==> config.mk <==
export PLATFORM = ihp-sg13g2
export DESIGN_NAME = rf_snapshot_reader
export DESIGN_NICKNAME = d
export VERILOG_FILES = /design/src/rtl/rf_snapshot_reader_pkg.sv /design/src/rtl/rf_snapshot_reader_addr_counter.sv /design/src/rtl/rf_snapshot_reader.sv
export SDC_FILE = /design/constraint.sdc
export NUM_CORES = 1
export LEC_CHECK = 0
export BUFFER_PORTS_ARGS = -buffer_cell sg13g2_buf_2
export CAP_MARGIN = 15
export CORE_MARGIN = 20
export CORE_UTILIZATION = 45
export CTS_CLUSTER_SIZE = 6
export DETAILED_ROUTE_END_ITERATION = 16
export PLACE_DENSITY = 0.74
export SYNTH_ARGS = -nofsm -noshare
export SYNTH_HDL_FRONTEND = slang
export SYNTH_SLANG_ARGS = --single-unit
export TNS_END_PERCENT = 1
==> constraint.sdc <==
create_clock -name clk -period 1.4 [get_ports clk]
set_clock_uncertainty 0.05 [all_clocks]
set_input_delay 0.14 -clock clk [delete_from_list [all_inputs] [get_ports clk]]
set_output_delay 0.14 -clock clk [all_outputs]
set_load 0.03 [all_outputs]
==> src/rtl/rf_snapshot_reader_pkg.sv <==
`default_nettype none
// ============================================================================
// Package    : rf_pkg
// Description: Shared widths and the read-walker state type for the
//              register-file snapshot reader.
// Revision   : 1.0
// ============================================================================
package rf_pkg;

  localparam int RF_ADDR_W = 5;
  localparam int RF_DATA_W = 8;

  typedef enum logic [1:0] {
    IDLE  = 2'd0,
    FETCH = 2'd1,
    SEND  = 2'd2,
    FIN   = 2'd3
  } rf_rd_state_t;

endpackage
`default_nettype wire

==> src/rtl/rf_snapshot_reader_addr_counter.sv <==
`default_nettype none
// ============================================================================
// Module     : rf_addr_counter
// Description: Walk-address counter. Loads the first address and latches the
//              last address together, increments with natural wrap, and flags
//              when the current address is the last one of the range.
// Revision   : 1.0
// ============================================================================
module rf_addr_counter
  import rf_pkg::*;
#(
  parameter int ADDR_W = RF_ADDR_W
) (
  input  logic              clk,
  input  logic              rst_n,
  input  logic              load_i,
  input  logic              inc_i,
  input  logic [ADDR_W-1:0] first_i,
  input  logic [ADDR_W-1:0] last_i,
  output logic [ADDR_W-1:0] cur_o,
  output logic              at_last_o
);

  localparam logic [ADDR_W-1:0] C_ONE = {{(ADDR_W-1){1'b0}}, 1'b1};

  logic [ADDR_W-1:0] cur_q, cur_d;
  logic [ADDR_W-1:0] last_q, last_d;

  // Next-state: load wins over increment; increment wraps modulo 2^ADDR_W.
  always_comb begin
    cur_d  = cur_q;
    last_d = last_q;
    if (load_i) begin
      cur_d  = first_i;
      last_d = last_i;
    end else if (inc_i) begin
      cur_d  = cur_q + C_ONE;
    end
  end

  // Counter and range-end registers.
  always_ff @(posedge clk or negedge rst_n) begin
    if (!rst_n) begin
      cur_q  <= '0;
      last_q <= '0;
    end else begin
      cur_q  <= cur_d;
      last_q <= last_d;
    end
  end

  assign cur_o     = cur_q;
  assign at_last_o = (cur_q == last_q);

endmodule
`default_nettype wire

==> src/rtl/rf_snapshot_reader.sv <==
`default_nettype none
// ============================================================================
// Module     : rf_snapshot_reader
// Description: Walks a register-file address range on START and streams each
//              value, tagged with its address, over a valid/ready byte port.
//              Read-only towards the register file.
// Revision   : 1.0
// ============================================================================
module rf_snapshot_reader
  import rf_pkg::*;
#(
  parameter int ADDR_W = RF_ADDR_W,
  parameter int DATA_W = RF_DATA_W
) (
  input  logic              clk,
  input  logic              RST_N,
  input  logic              START,
  input  logic              ABORT,
  input  logic [ADDR_W-1:0] FIRST_ADR,
  input  logic [ADDR_W-1:0] LAST_ADR,
  output logic [ADDR_W-1:0] RD_ADR,
  input  logic [DATA_W-1:0] RD_DATA,
  output logic [DATA_W-1:0] TX_DATA,
  output logic [ADDR_W-1:0] TX_ADR,
  output logic              TX_VALID,
  input  logic              TX_READY,
  output logic              BUSY,
  output logic              DONE
);

  rf_rd_state_t      state_q;
  logic [DATA_W-1:0] tx_data_q;
  logic [ADDR_W-1:0] tx_adr_q;
  logic              tx_valid_q;
  logic              busy_q;
  logic              done_q;

  logic [ADDR_W-1:0] w_cur;
  logic              w_at_last;
  logic              w_load;
  logic              w_inc;

  // Range is latched only on an accepted START (ABORT beats START in IDLE);
  // the address advances only on a handshake that is not the final byte.
  assign w_load = (state_q == IDLE) && START && !ABORT;
  assign w_inc  = (state_q == SEND) && !ABORT && TX_READY && !w_at_last;

  rf_addr_counter #(
    .ADDR_W (ADDR_W)
  ) u_addr_counter (
    .clk       (clk),
    .rst_n     (RST_N),
    .load_i    (w_load),
    .inc_i     (w_inc),
    .first_i   (FIRST_ADR),
    .last_i    (LAST_ADR),
    .cur_o     (w_cur),
    .at_last_o (w_at_last)
  );

  // Walker FSM with registered outputs; ABORT in any active state returns to
  // IDLE ahead of any handshake, and DONE is a single-cycle pulse in FIN.
  always_ff @(posedge clk or negedge RST_N) begin
    if (!RST_N) begin
      state_q    <= IDLE;
      tx_data_q  <= '0;
      tx_adr_q   <= '0;
      tx_valid_q <= 1'b0;
      busy_q     <= 1'b0;
      done_q     <= 1'b0;
    end else begin
      done_q <= 1'b0;
      case (state_q)
        IDLE: begin
          if (START && !ABORT) begin
            state_q <= FETCH;
            busy_q  <= 1'b1;
          end
        end
        FETCH: begin
          if (ABORT) begin
            state_q    <= IDLE;
            tx_valid_q <= 1'b0;
            busy_q     <= 1'b0;
          end else begin
            tx_data_q  <= RD_DATA;
            tx_adr_q   <= w_cur;
            tx_valid_q <= 1'b1;
            state_q    <= SEND;
          end
        end
        SEND: begin
          if (ABORT) begin
            state_q    <= IDLE;
            tx_valid_q <= 1'b0;
            busy_q     <= 1'b0;
          end else if (TX_READY) begin
            tx_valid_q <= 1'b0;
            if (w_at_last) begin
              state_q <= FIN;
              done_q  <= 1'b1;
            end else begin
              state_q <= FETCH;
            end
          end
        end
        FIN: begin
          state_q <= IDLE;
          busy_q  <= 1'b0;
        end
        default: begin
          state_q    <= IDLE;
          tx_valid_q <= 1'b0;
          busy_q     <= 1'b0;
        end
      endcase
    end
  end

  // The walk address doubles as the register-file read address and simply
  // holds its last value once the walker is idle.
  assign RD_ADR   = w_cur;
  assign TX_DATA  = tx_data_q;
  assign TX_ADR   = tx_adr_q;
  assign TX_VALID = tx_valid_q;
  assign BUSY     = busy_q;
  assign DONE     = done_q;

endmodule
`default_nettype wire

==> ihp-sg13g2_excerpts/config.mk <==
# From ihp-sg13g2/config.mk (excerpt)
# A value set with ?= is a default, which the design's own settings replace.
export DONT_USE_CELLS += \
sg13g2_lgcp_1 \
sg13g2_sighold \
sg13g2_slgcp_1 \
sg13g2_dfrbp_2
export IO_PLACER_V ?= Metal2
export IO_PLACER_H ?= Metal3
export MIN_ROUTING_LAYER    ?= Metal2
export MAX_ROUTING_LAYER    ?= Metal5
==> ihp-sg13g2_excerpts/tech.lef <==
# From ihp-sg13g2/lef/sg13g2_tech.lef (excerpt)
LAYER Metal1
  TYPE ROUTING ;
  DIRECTION HORIZONTAL ;
  PITCH 0.42 ;
  WIDTH 0.16 ;
END Metal1
LAYER Metal2
  TYPE ROUTING ;
  DIRECTION VERTICAL ;
  PITCH 0.48 ;
  WIDTH 0.20 ;
END Metal2
LAYER Metal3
  TYPE ROUTING ;
  DIRECTION HORIZONTAL ;
  PITCH 0.42 ;
  WIDTH 0.20 ;
END Metal3
LAYER Metal4
  TYPE ROUTING ;
  DIRECTION VERTICAL ;
  PITCH 0.48 ;
  WIDTH 0.20 ;
END Metal4
LAYER Metal5
  TYPE ROUTING ;
  DIRECTION HORIZONTAL ;
  PITCH 0.42 ;
  WIDTH 0.20 ;
END Metal5
# From ihp-sg13g2/lef/sg13g2_stdcell.lef (excerpt)
SITE CoreSite
  CLASS CORE ;
  SIZE 0.48 BY 3.78 ;
END CoreSite
==> ihp-sg13g2_excerpts/setRC.tcl <==
# From ihp-sg13g2/setRC.tcl (excerpt)
# kohm/um and pF/um, for estimates until the routed wires are extracted.
set_layer_rc -layer Metal2 -resistance 2.53519E-03 -capacitance 1.69121E-04
set_layer_rc -layer Metal3 -resistance 1.54329E-03 -capacitance 1.82832E-04
set_layer_rc -layer Metal4 -resistance 6.31424E-04 -capacitance 1.66454E-04
set_layer_rc -layer Metal5 -resistance 6.84051E-04 -capacitance 8.57431E-05
set_wire_rc -signal -resistance 2.07259E-03 -capacitance 1.73072E-04
set_wire_rc -clock -resistance 2.48603E-03 -capacitance 1.44812E-04
==> ihp-sg13g2_excerpts/cells.lib <==
/* Parts of the Liberty data used for synthesis and timing (excerpt, values as in the source).
   Cells: for some kinds of gate, the type with the most total area after synthesis (run 1). It also
   covers part of the worst setup path after layout (run 1). Some of that path's arcs have their
   delay table, with only the index points near the path's slews and loads. Where several tables fit
   an arc's edges, the slowest sets its delay; tables that set no delay on this path are left out.
   Everything else is left out. */
/* ihp-sg13g2/lib/sg13g2_stdcell_typ_1p20V_25C.lib */
library (sg13g2_stdcell_typ_1p20V_25C) {
  delay_model : table_lookup;
  capacitive_load_unit (1,pf);
  leakage_power_unit : "1pW";
  time_unit : "1ns";
  voltage_unit : "1V";
  nom_temperature : 25;
  nom_voltage : 1.2;
  operating_conditions (sg13g2_stdcell_typ_1p20V_25C) {
    process : 1;
    temperature : 25;
    voltage : 1.2;
  }
  lu_table_template (TIMING_DELAY_7x7ds1) {
    variable_1 : input_net_transition;
    variable_2 : total_output_net_capacitance;
  }
  cell (sg13g2_a21oi_1) {
    area : 9.072;
    pin (Y) {
      direction : "output";
      function : "!((A1*A2)+B1)";
      max_capacitance : 0.3;
      timing () {
        related_pin : "A2";
        timing_sense : negative_unate;
        timing_type : combinational;
        cell_fall (TIMING_DELAY_7x7ds1) {
          index_1 ("0.0186, 0.0966, 0.174");
          index_2 ("0.001, 0.0234, 0.039");
          values ( \
            "0.0437264, 0.138243, 0.202253", \
            "0.0725252, 0.175583, 0.240124", \
            "0.0914559, 0.207923, 0.275062" \
          );
        }
      }
    }
    pin (A1) {
      direction : "input";
      capacitance : 0.00301392;
    }
    pin (A2) {
      direction : "input";
      capacitance : 0.00304949;
    }
    pin (B1) {
      direction : "input";
      capacitance : 0.00287829;
    }
  }
  cell (sg13g2_dfrbpq_1) {
    area : 48.9888;
    cell_leakage_power : 510.516;
    pin (Q) {
      direction : "output";
      function : "IQ";
      max_capacitance : 0.3;
      timing () {
        related_pin : "CLK";
        timing_sense : non_unate;
        timing_type : rising_edge;
        cell_rise (TIMING_DELAY_7x7ds1) {
          index_1 ("0.0186, 0.0966");
          index_2 ("0.001, 0.0234, 0.039");
          values ( \
            "0.156312, 0.221556, 0.264872", \
            "0.193883, 0.259702, 0.303134" \
          );
        }
      }
    }
    pin (CLK) {
      direction : "input";
      capacitance : 0.00276968;
    }
    pin (D) {
      direction : "input";
      capacitance : 0.00141962;
    }
    pin (RESET_B) {
      direction : "input";
      capacitance : 0.00508666;
    }
    ff (IQ,IQN) {
      clear : "RESET_B'";
      clocked_on : "CLK";
      next_state : "D";
    }
  }
  cell (sg13g2_mux2_1) {
    area : 18.144;
    cell_leakage_power : 246.339;
    pin (X) {
      direction : "output";
      function : "(!S*A0)+(S*A1)";
      max_capacitance : 0.3;
    }
    pin (A0) {
      direction : "input";
      capacitance : 0.00278055;
    }
    pin (A1) {
      direction : "input";
      capacitance : 0.00288461;
    }
    pin (S) {
      direction : "input";
      capacitance : 0.00505031;
    }
  }
  cell (sg13g2_nand3_1) {
    area : 9.072;
    pin (Y) {
      direction : "output";
      function : "!(A*B*C)";
      max_capacitance : 0.3;
      timing () {
        related_pin : "B";
        timing_sense : negative_unate;
        timing_type : combinational;
        cell_fall (TIMING_DELAY_7x7ds1) {
          index_1 ("0.0186, 0.0966");
          index_2 ("0.0234, 0.039");
          values ( \
            "0.188643, 0.281644", \
            "0.223065, 0.316535" \
          );
        }
      }
    }
    pin (A) {
      direction : "input";
      capacitance : 0.00287977;
    }
    pin (B) {
      direction : "input";
      capacitance : 0.00300949;
    }
    pin (C) {
      direction : "input";
      capacitance : 0.00297917;
    }
  }
  cell (sg13g2_nor2_1) {
    area : 7.2576;
    cell_leakage_power : 82.9235;
    pin (Y) {
      direction : "output";
      function : "!(A+B)";
      max_capacitance : 0.3;
    }
    pin (A) {
      direction : "input";
      capacitance : 0.00304068;
    }
    pin (B) {
      direction : "input";
      capacitance : 0.00291906;
    }
  }
  cell (sg13g2_o21ai_1) {
    area : 9.072;
    cell_leakage_power : 126.64;
    pin (Y) {
      direction : "output";
      function : "!((A1+A2)*B1)";
      max_capacitance : 0.3;
      timing () {
        related_pin : "A1";
        timing_sense : negative_unate;
        timing_type : combinational;
        cell_rise (TIMING_DELAY_7x7ds1) {
          index_1 ("0.0966, 0.174, 0.3294");
          index_2 ("0.001, 0.0234, 0.039");
          values ( \
            "0.0953483, 0.256032, 0.363672", \
            "0.113884, 0.283765, 0.391799", \
            "0.14018, 0.334521, 0.447091" \
          );
        }
      }
    }
    pin (A1) {
      direction : "input";
      capacitance : 0.00337155;
    }
    pin (A2) {
      direction : "input";
      capacitance : 0.0033406;
    }
    pin (B1) {
      direction : "input";
      capacitance : 0.00320963;
    }
  }
  cell (sg13g2_xnor2_1) {
    area : 14.5152;
    cell_leakage_power : 194.767;
    pin (Y) {
      direction : "output";
      function : "!(A^B)";
      max_capacitance : 0.3;
    }
    pin (A) {
      direction : "input";
      capacitance : 0.00562179;
    }
    pin (B) {
      direction : "input";
      capacitance : 0.00508831;
    }
  }
  cell (sg13g2_xor2_1) {
    area : 14.5152;
    pin (X) {
      direction : "output";
      function : "(A^B)";
      max_capacitance : 0.3;
      timing () {
        related_pin : "B";
        timing_sense : positive_unate;
        timing_type : combinational;
        when : "!A";
        cell_rise (TIMING_DELAY_7x7ds1) {
          index_1 ("0.0186, 0.0966, 0.174, 0.3294");
          index_2 ("0.001, 0.0234");
          values ( \
            "0.0748588, 0.203347", \
            "0.106176, 0.236836", \
            "0.127468, 0.258204", \
            "0.158904, 0.289961" \
          );
        }
      }
    }
    pin (A) {
      direction : "input";
      capacitance : 0.00574527;
    }
    pin (B) {
      direction : "input";
      capacitance : 0.00513561;
    }
  }
}
======== Word-level counts from Yosys, hierarchy flattened ========
Cells that the tools add are included.
operators by class
  add/sub/neg operators ................... 1
  equality and inequality tests ........... 7
  mux-type cells .......................... 19
  bitwise operators ....................... 1
  reduce and logical (&&, ||, !) cells .... 16
operators by type and width
  cell                                                 count
  two-way mux 2 bit                                    5
  two-way mux 5 bit                                    2
  two-way mux 1 bit                                    9
  case mux 2 bit (4 select lines)                      1
  AND reduction 2 bit                                  4
  logical AND 1 bit                                    6
  adder 5 x 1 -> 5 bit, second input constant          1
  equality test 5 bit                                  1
  equality test 2 bit, second input constant           2
  != test 2 x 1 -> 1 bit, second input constant        2
  nonzero test 2 bit                                   2
  != test 3 bit, second input constant                 1
  case mux 1 bit (3 select lines)                      1
  equality test 2 x 1 -> 1 bit, second input constant  1
  zero test 1 bit                                      2
  zero test 2 bit                                      1
  case mux 1 bit (2 select lines)                      1
  OR reduction 2 bit                                   1
  NOT 1 bit                                            1
word-level totals
  register bits after elaboration ......... 28
  output and inout bits ................... 21

======== Longest topological paths before layout ========
Gate-level depths: netlist (run 1).
  depth after elaboration ................. 6
  depth in mapped cells ................... 5

======== Hierarchy ========
Synthesis (run 1) repeated with hierarchy kept, for this count alone.
second synthesis, totals
  cell total of the unflattened synthesis .. 98
  area, all modules ....................... 2249.8 µm²
by module, submodules not included
  module              times used  cells an instance  area an instance (µm²)  seq. area each (µm²)
  rf_snapshot_reader  1           53                 1344.5                  881.8
  rf_addr_counter     1           45                 905.3                   489.9

======== Least setup slack after synthesis (run 1) ========
OpenSTA, ideal clock, no wires.
  kind .................................... register to register
  start point ............................. reg u_addr_counter.cur_q[3], in the netlist u_addr_counter.cur_o[3]
  end point ............................... reg u_addr_counter.cur_q[3], in the netlist u_addr_counter.cur_o[3]
  library setup time ...................... 0.128 ns
  arrival time ............................ 0.932 ns
  required time ........................... 1.222 ns
  setup slack ............................. 0.289 ns
  cell stages (with the launch flop) ...... 6
  path buffers ............................ 0
  period minus slack after synthesis ...... 1.111 ns
  cell sequence ........................... dfrbpq_1 -> xnor2_1 -> nand3_1 -> o21ai_1 -> xor2_1 -> a21oi_1
between the ends
  word-level cells in the longest chain between the ends .. 4
  elaborated cells between the ends (all ways) .. 7
  those cells by class .................... add/sub (1); eq/ne (1); mux (2); reduce/logical (3)
RTL lines
  what                                                                          line                                   text
  start: declaration                                                            rf_snapshot_reader_addr_counter.sv:26  logic [ADDR_W-1:0] cur_q, cur_d;
  start signal: assignment                                                      rf_snapshot_reader_addr_counter.sv:47  cur_q <= cur_d;
  parallel branches: the longest is 4 deep, another holds adder 5 x 1 -> 5 bit  --
Parallel ways; which one is timed is not known. The select of a mux whose other input is x is not followed.
A chain may end at the register's enable or synchronous reset.

======== Worst setup path after layout (run 1) ========
Ends and elaborated chain as after synthesis.

======== Use of the excerpt's cells after synthesis (run 1) ========
cells by type
  cell                           count  area (µm²)
  dfrbpq_1                       28     1371.7
  mux2_1                         15     272.2
  xnor2_1                        7      101.6
  o21ai_1                        10     90.7
  nor2_1                         9      65.3
  a21oi_1                        7      63.5
  xor2_1                         3      43.5
  nand3_1                        1      9.1
  types not in the excerpt (14)  29     274.0
  all cells                      109    2291.6

======== Worst setup path after layout (run 1), arc by arc ========
Extracted parasitics: loads include the wires, and delays are computed at the effective capacitance, not at the whole load.
launch
  kind .................................... register to register
  launch clock arrival .................... 0.1942 ns
arcs
  cell      timing arc  edges         wire delay to the input (ns)  input slew (ns)  fanout  output load (pF)  cell delay (ns)
  dfrbpq_1  CLK -> Q    rise -> rise  0.0000                        0.0482           5       0.0284            0.2498
  xnor2_1   A -> Y      rise -> rise  0.0003                        0.1210           1       0.0051            0.1233
  nand3_1   B -> Y      rise -> fall  0.0000                        0.0790           6       0.0266            0.2344
  o21ai_1   A1 -> Y     fall -> rise  0.0001                        0.2351           1       0.0113            0.2066
  xor2_1    B -> X      rise -> rise  0.0002                        0.1589           1       0.0062            0.1534
  a21oi_1   A2 -> Y     rise -> fall  0.0001                        0.0830           1       0.0022            0.0729
at the end point
  arrival time ............................ 1.2354 ns
  required time ........................... 1.4280 ns
  setup slack ............................. 0.1926 ns

==> flow_summary.ini, run 1 <==
[synthesis]
synth_nets = 132
synth_cell_types = 22
avgSynthCellArea_um2 = 21.02
syn_area_um2 = 2292
synth.area.mux_share = 0.1275
synth_comb_area_leader = multiplexers
ys_ff_latch = 28
yosys_warnings = 1
ys_seq_area_frac = 0.5986
netlist_instances = 109
synthSimpleGateAreaFrac = 0.1069
synth_compound_area_frac = 0.08472
synth_xor_xnor_area_share = 0.06334

[clocking]
cts_tree = done
path_clk_slew_ns = 0.05
clk_latency_ns = 0.19
post-cts-setup-buffers = 0
clockRootBuffer = buf_4
clock_path_buffers = 2
postCtsHoldBufs = 0
cts_buffers = 5
clkSinkCount = 28
cts_max_level = 2
post_cts_resize_count = 0

[route]
metal4_length_um = 7
post_drt_wl_per_cell_um = 26.52
metal2_length_um = 2271
drc_errors = 0
wl_metal3_um = 2017
drtAntennaViolNets = 0
drt-total-wl_um = 4296
drt_iter0_drc = 55
first_pass_iters = 4
vias = 919
viasPerCell = 5.673

[placed_design]
dp_slack_ns = 0.2208
io_buffers = 43
place_area_um2 = 2713
gp_congestion = 0.5234
place_inst = 157
post-dp-hpwl_um = 3536

[critical_path]
cp_num_buf_inv = 0
crit_chain = xnor2_1 -> nand3_1 -> o21ai_1 -> xor2_1 -> a21oi_1
path_max_fanout = 6
worstPathArrival_ns = 1.24
cp-start-kind = flop
critPathCaptureType = flop
crit_required_ns = 1.43
path_delay_family = compound AO/OA/AOI/OAI gates
max_stage_delay_ns = 0.25
crit_type = flop to flop
slowest_stage = dfrbpq_1

[floorplanning]
io_pins = 44
n_tap_cell = 0
dieArea_um2 = 12400
die_x_um = 111.4
initial_core_util = 0.4741
die_h_um = 111.4
core_area_um2 = 4834
std_cell_rows = 18

[global_route]
antenna_found_initial = 0
grt_use_metal4 = 0
grt_start_max_net_pins = 9
top_usage_layer = Metal2
grt_pass1_vias = 1020
use_metal2 = 0.1289
grt_pass1_wl_um = 6775
overflow = 0
grt_usage = 0.05065
metal3_usage = 0.08002

[worst_hold_path]
hp-class = primary input to flop

[timing]
setup_viol = 0
fin_ws_ns = 0.1926
finalMaxSlewViolations = 0
tightestPinTransition_ns = 0.2393
hold_ws_ns = 0.04187
fin_crit_sh = 0.8624
rsz0062_at_grt = no
finalCriticalPeriod_ns = 1.207
drv_fanout = 0
finalSetupTns_ns = 0
relSlewSlack = 0.9045
fmax_mhz = 828.2
hold_viol = 0

[final_layout]
syn2layout_area_growth_pct = 21.54
final_core_util = 0.5762
layout.nets = 187
fin_area_um2 = 2785
diodes = 0
drive_above_1_share = 0.3272
layout.cells.most_common = buf_2
final_cell_mix = buf_2, dfrbpq_1, mux2_1
final-instance-count-excl-fill = 162

[power_and_ir_drop]
leakage_nw = 143.6
p_per_area_nw_per_um2 = 834.2
power_mw = 2.323
peakVddDrop_v = 0.005387

[run]
cap_violations = 0

[run_status]
outcome = completed
-- worst reg2reg max path, stage delays in order, from the launching register on --
cell and delay, ns:
dfrbpq_1 0.25, xnor2_1 0.12, nand3_1 0.23, o21ai_1 0.21, xor2_1 0.15, a21oi_1 0.07
-- cell type report --
class                   instances  area, um^2
repair buffers                 50       442.7
inverters                       4       21.77
clock buffers                   5       72.58
fillers                       266        2048
multi-input cells              75       876.4
flip-flops and latches         28        1372
-- metal layers --
metal | up-vias | share of wire
Metal3 | 4 | 0.47
Metal2 | 411 | 0.53
Metal5 | - | 0
Metal1 | 504 | -
Metal4 | 0 | 0.0016
-- logic make-up (layout without fill, tap and decap cells) --
group,count (synthesis),in the layout
buffers and inverters,6,59
DFF,28,28
and+or+nand+nor,29,29
xor gates and xnor gates,10,10
muxes,16,16
AOI/OAI and AO/OA,20,20
-- power by group --
group / total, mW / internal [mW] / switching, mW
clock: 0.287 / 0.132 / 0.155
combinational: 0.591 / 0.250 / 0.341
sequential: 1.44 / 1.35 / 0.0928
total: 2.32 / 1.73 / 0.589
-- state kept, by name, indices dropped and copies added, names as in the netlist --
| name | cells |
|---|---|
| TX_VALID | 1 |
| TX_DATA | 8 |
| u_addr_counter.last_q | 5 |
| TX_ADR | 5 |
| u_addr_counter.cur_o | 5 |
| DONE | 1 |
| BUSY | 1 |
| state_q | 2 |
-- path summary, 6_finish.rpt --
kind	startpoint	end	slack, ns	cells past startpoint
worst max-delay path	u_addr_counter.cur_o[3]	u_addr_counter.cur_o[3]	0.19	5
worst min-delay path	ABORT	state_q[1]	0.04	2
max in group asynchronous	RST_N	TX_ADR[4]	0.88	2
min in group asynchronous	RST_N	u_addr_counter.cur_o[3]	0.12	1
worst min register to register	TX_ADR[0]	TX_ADR[0]	0.24	2
worst max register to register	u_addr_counter.cur_o[3]	u_addr_counter.cur_o[3]	0.19	5
-- cell usage after synthesis --
library cell,number,area (um^2)
o21ai_1,10,90.72
a21oi_2,1,14.52
nand3_1,1,9.072
nand2_1,7,50.80
dfrbpq_1,28,1372
mux2_2,1,19.96
a21o_1,2,25.40
or2_1,1,9.072
nor3_1,3,27.22
buf_4,1,14.52
nor4_1,2,21.77
inv_1,4,21.77
mux2_1,15,272.2
nor2_1,9,65.32
nand2b_1,3,27.22
xnor2_1,7,101.6
nand2_2,1,10.89
nor2b_1,1,9.072
buf_1,1,7.258
nand2b_2,1,14.52
a21oi_1,7,63.50
xor2_1,3,43.55
No activity file was read; power rests on OpenSTA's default activity.
==> run 2, diff against run 1 <==
Settings changed: ABC_AREA set to 1, CAP_MARGIN 15 to unset, PLACE_DENSITY 0.74 to 0.73, SYNTH_HIERARCHICAL set to 1.
==> flow_summary.ini, run 2 <==
[run_status]
outcome = completed

[final_layout]
syn2layout_area_growth_pct = 19.98
layout.cells.most_common = buf_2
final_core_util = 0.5753
drive_above_1_share = 0.3198
layout.nets = 197
largest_reg_flops = 8
diodes = 0
final-instance-count-excl-fill = 172
final_cell_mix = buf_2, dfrbpq_1, nand2_1
register_area_um2 = 1372
multiInputGateArea_um2 = 794.7
fillCellCount = 274
fin_area_um2 = 2800

[floorplanning]
std_cell_rows = 18
die_x_um = 112.0
dieArea_um2 = 12550
n_tap_cell = 0
die_h_um = 112.0
initial_core_util = 0.4795
io_pins = 44
core_area_um2 = 4866

[worst_hold_path]
min_path_cells = 3
hp-class = primary input to flop
whs_endpoint = u_addr_counter/last_q[1]
worstHoldStart = LAST_ADR[1]

[synthesis]
yosysMostFrequentCell = dfrbpq_1
synth_cell_types = 21
yosys_warnings = 4
synth_nets = 140
synth.area.mux_share = 0.1167
synth_comb_area_leader = simple AND/OR/NAND/NOR gates
yosys_most_used_dff = dfrbpq_1
yosysTopAreaCellShare = 0.5879
synth.area.top_cells = dfrbpq_1, mux2_1, nand2_1
ys_seq_area_frac = 0.5879
avgSynthCellArea_um2 = 19.94
ys_ff_latch = 28
synth_xor_xnor_area_share = 0.03111
netlist_instances = 117
synth_commonest_cells = dfrbpq_1, nand2_1, mux2_1
synth_compound_area_frac = 0.06912
yosysTopAreaCell = dfrbpq_1
synthSimpleGateAreaFrac = 0.1237
syn_area_um2 = 2333

[power_and_ir_drop]
p_per_area_nw_per_um2 = 935.8
leakage_nw = 143.2
power_mw = 2.620
peakVddDrop_v = 0.003300

[critical_path]
r2r_start = u_addr_counter/cur_o[1]
critPathCaptureType = flop
worstPathArrival_ns = 1.26
crit_type = flop to flop
reg2reg_slack_ns = 0.16
crit_required_ns = 1.42
r2r-end = u_addr_counter/cur_o[1]
rr_worst_depth = 10
path_max_fanout = 5
cp-start-kind = flop

[timing]
fmax_mhz = 803.6
finalSetupTns_ns = 0
finalCriticalPeriod_ns = 1.244
fin_crit_sh = 0.8888
fin_ws_ns = 0.1556
relSlewSlack = 0.9115
hold_viol = 0
setup_viol = 0
tightestPinTransition_ns = 0.2219
drv_fanout = 0
finalMaxSlewViolations = 0
hold_ws_ns = 0.05778
rsz0062_at_grt = no

[clocking]
clkSinkCount = 28
post-cts-setup-buffers = 0
cts_tree = done
clockRootBuffer = buf_4
post_cts_resize_count = 0
postCtsHoldBufs = 0
clock_path_buffers = 2
cts_buffers = 5
clk_latency_ns = 0.19
path_clk_slew_ns = 0.05
cts_max_level = 2

[route]
drtAntennaViolNets = 0
wl_metal3_um = 1990
maxUsedRoutingLayer = Metal4
drt_iter0_drc = 44
drc_errors = 0
metal2_length_um = 2280
vias = 985
first_pass_iters = 4
metal4_length_um = 124
viasPerCell = 5.727
post_drt_wl_per_cell_um = 25.55
drt-total-wl_um = 4395

[placed_design]
place_inst = 167
dp_slack_ns = 0.1923
place_area_um2 = 2727
gp_congestion = 0.5479
post-dp-hpwl_um = 3706
io_buffers = 43

[global_route]
antenna_found_initial = 0
grt_pass1_wl_um = 6724
grt_start_max_net_pins = 9
grt_usage = 0.05018
overflow = 0
grt_pass1_vias = 989

[run]
cap_violations = 0
[run 2: cell types whose count changed after synthesis, sizes merged, moves of 3 or more]
cell,before,now
nand2b,4,0
nand3,1,6
a22oi,0,6
a21oi,8,2
nand2,8,18
inv,4,16
o21ai,10,7
nor2,9,5
xnor2,7,2
[run 2: layer usage]
layer | track usage | vias up
Metal5 | 0 | -
Metal4 | 0 | 0
Metal3 | 0.07677 | 27
Metal2 | 0.1311 | 432
Metal1 | - | 526
[run 2: where the power goes]
part	switching (mW)	total, mW	internal [mW]
registers	0.120	1.57	1.45
logic	0.433	0.758	0.325
clock network	0.159	0.292	0.132
[run 2: how the worst max path moves through the flow]
stage / startpoint / to / slack, ns / cells past startpoint
after floorplan: u_addr_counter/cur_o[4] / u_addr_counter/cur_o[1] / 0.23 / 8
after global placement: u_addr_counter/cur_o[3] / u_addr_counter/cur_o[1] / 0.27 / 8
after detailed placement: u_addr_counter/cur_o[4] / u_addr_counter/cur_o[1] / 0.19 / 8
after CTS: u_addr_counter/cur_o[4] / u_addr_counter/cur_o[1] / 0.18 / 8
after global routing: u_addr_counter/cur_o[1] / u_addr_counter/cur_o[1] / 0.08 / 10
final: u_addr_counter/cur_o[1] / u_addr_counter/cur_o[1] / 0.16 / 10
[run 2: layout make-up]
cell class	instances	share of cell area
clock buffer	5	0.02592
multi-input combinational	70	0.2839
sequential	28	0.4900
inverter	16	0.03500
timing repair buffer	53	0.1653
[run 2: cell families (layout without fill, tap and decap cells)]
group,count (synthesis),in the layout
compound gates,16,16
simple gates,34,34
flops,28,28
mux,15,15
buf+inv,19,74
xor+xnor,5,5
[run 2: critical path, stage by stage, from the launching register on]
cell	delay [ns]
dfrbpq_1	0.23
inv_1	0.06
nand2_1	0.06
o21ai_1	0.05
nor2_1	0.04
nor2b_1	0.08
nor3_1	0.18
nor2b_2	0.17
inv_1	0.07
nor2_1	0.07
a221oi_1	0.04
==> run 3, diff against run 2 <==
Settings changed: CAP_MARGIN set to 10, HOLD_SLACK_MARGIN set to 0.02, PLACE_DENSITY 0.73 to 0.79.
==> flow_summary.ini, run 3 (synthesized netlist as in run 2, its figures left out) <==
[critical_path]
worstPathArrival_ns = 1.26
crit_type = flop to flop
cp-start-kind = flop
path_max_fanout = 6
critPathCaptureType = flop
crit_required_ns = 1.41

[final_layout]
layout.cells.most_common = buf_2
final_cell_mix = buf_2, dfrbpq_1, nand2_1
diodes = 0
drive_above_1_share = 0.3294
syn2layout_area_growth_pct = 19.44
layout.nets = 195
largest_reg_flops = 8
fillCellCount = 261

[floorplanning]
die_x_um = 112.0
core_area_um2 = 4866
io_pins = 44
die_h_um = 112.0
initial_core_util = 0.4795
dieArea_um2 = 12550
std_cell_rows = 18
n_tap_cell = 0

[worst_hold_path]
hp-class = primary input to flop

[clocking]
cts_max_level = 2
clkSinkCount = 28
cts_buffers = 5
clock_path_buffers = 2
post_cts_resize_count = 0
cts_tree = done
path_clk_slew_ns = 0.05
post-cts-setup-buffers = 0
clk_latency_ns = 0.20
clockRootBuffer = buf_4
postCtsHoldBufs = 0

[route]
metal2_length_um = 2146
vias = 948
first_pass_iters = 4
post_drt_wl_per_cell_um = 25.98
metal4_length_um = 9
drtAntennaViolNets = 0
drt_iter0_drc = 85
drt-total-wl_um = 4416
viasPerCell = 5.576
drc_errors = 0
wl_metal3_um = 2260

[placed_design]
post-dp-hpwl_um = 3718
dp_slack_ns = 0.1998
gp_congestion = 0.5359
io_buffers = 43

[global_route]
grt_pass1_vias = 1070
overflow = 0
grt_start_max_net_pins = 9
antenna_found_initial = 0
grt_pass1_wl_um = 6861
grt_usage = 0.05210

[timing]
rsz0062_at_grt = no
hold_viol = 0
finalSetupTns_ns = 0
tightestPinTransition_ns = 0.2425
fin_ws_ns = 0.1526
relSlewSlack = 0.9033
hold_ws_ns = 0.05382
setup_viol = 0
drv_fanout = 0
fmax_mhz = 801.7
fin_crit_sh = 0.8910
finalMaxSlewViolations = 0
finalCriticalPeriod_ns = 1.247

[power_and_ir_drop]
p_per_area_nw_per_um2 = 940.5
peakVddDrop_v = 0.003651
leakage_nw = 145.8

[run]
cap_violations = 0

[run_status]
outcome = completed
## run 3: changes by cell type in the layout (fill, tap and decap cells not counted), sizes merged
cell / change
buf: -2
## run 3: metrics by stage
stage                     cell area [um^2]  cells  power (mW)  utilization
after global placement                2714    165       2.332       0.5578
final                                 2787    170       2.621       0.5727
after floorplan                       2333    117       2.063            -
after CTS                             2787    170       2.647       0.5727
after global routing                  2787    170       2.739       0.5727
after detailed placement              2714    165       2.354       0.5578
## run 3: worst paths after layout
check	start	end	slack (ns)	cells after the start
max reg2reg	u_addr_counter/cur_o[4]	u_addr_counter/cur_o[3]	0.15	7
min in group asynchronous	RST_N	TX_ADR[4]	0.28	2
min reg2reg	BUSY	BUSY	0.24	2
min	LAST_ADR[3]	u_addr_counter/last_q[3]	0.05	3
max	u_addr_counter/cur_o[4]	u_addr_counter/cur_o[3]	0.15	7
max in group asynchronous	RST_N	TX_ADR[1]	0.93	2
## run 3: layer usage
metal   up-vias  track usage  share of wire
Metal3        4      0.09444           0.51
Metal2      428       0.1163           0.49
Metal4        0            0         0.0020
Metal1      516            -              -
Metal5        -            0              0
## run 3: worst max-delay path, cell delays in order, from the launching register on
cell and delay (ns):
dfrbpq_1 0.24, xor2_1 0.15, nor2_1 0.05, nor2b_1 0.09
nor3_1 0.18, nor2b_2 0.17, inv_1 0.07, o21ai_1 0.11
## run 3: final cells by class
| type | instances | area, um^2 | area share |
|---|---|---|---|
| Timing Repair Buffer | 51 | 450.0 | 0.1615 |
| Multi-Input combinational cell | 70 | 794.7 | 0.2852 |
| Sequential cell | 28 | 1372 | 0.4922 |
| Clock buffer | 5 | 72.58 | 0.02604 |
| Inverter | 16 | 97.98 | 0.03516 |
## run 3: where the power goes
part	switching [mW]	internal, mW
Clock	0.158	0.132
Sequential	0.129	1.45
Combinational	0.430	0.322
Total	0.717	1.90
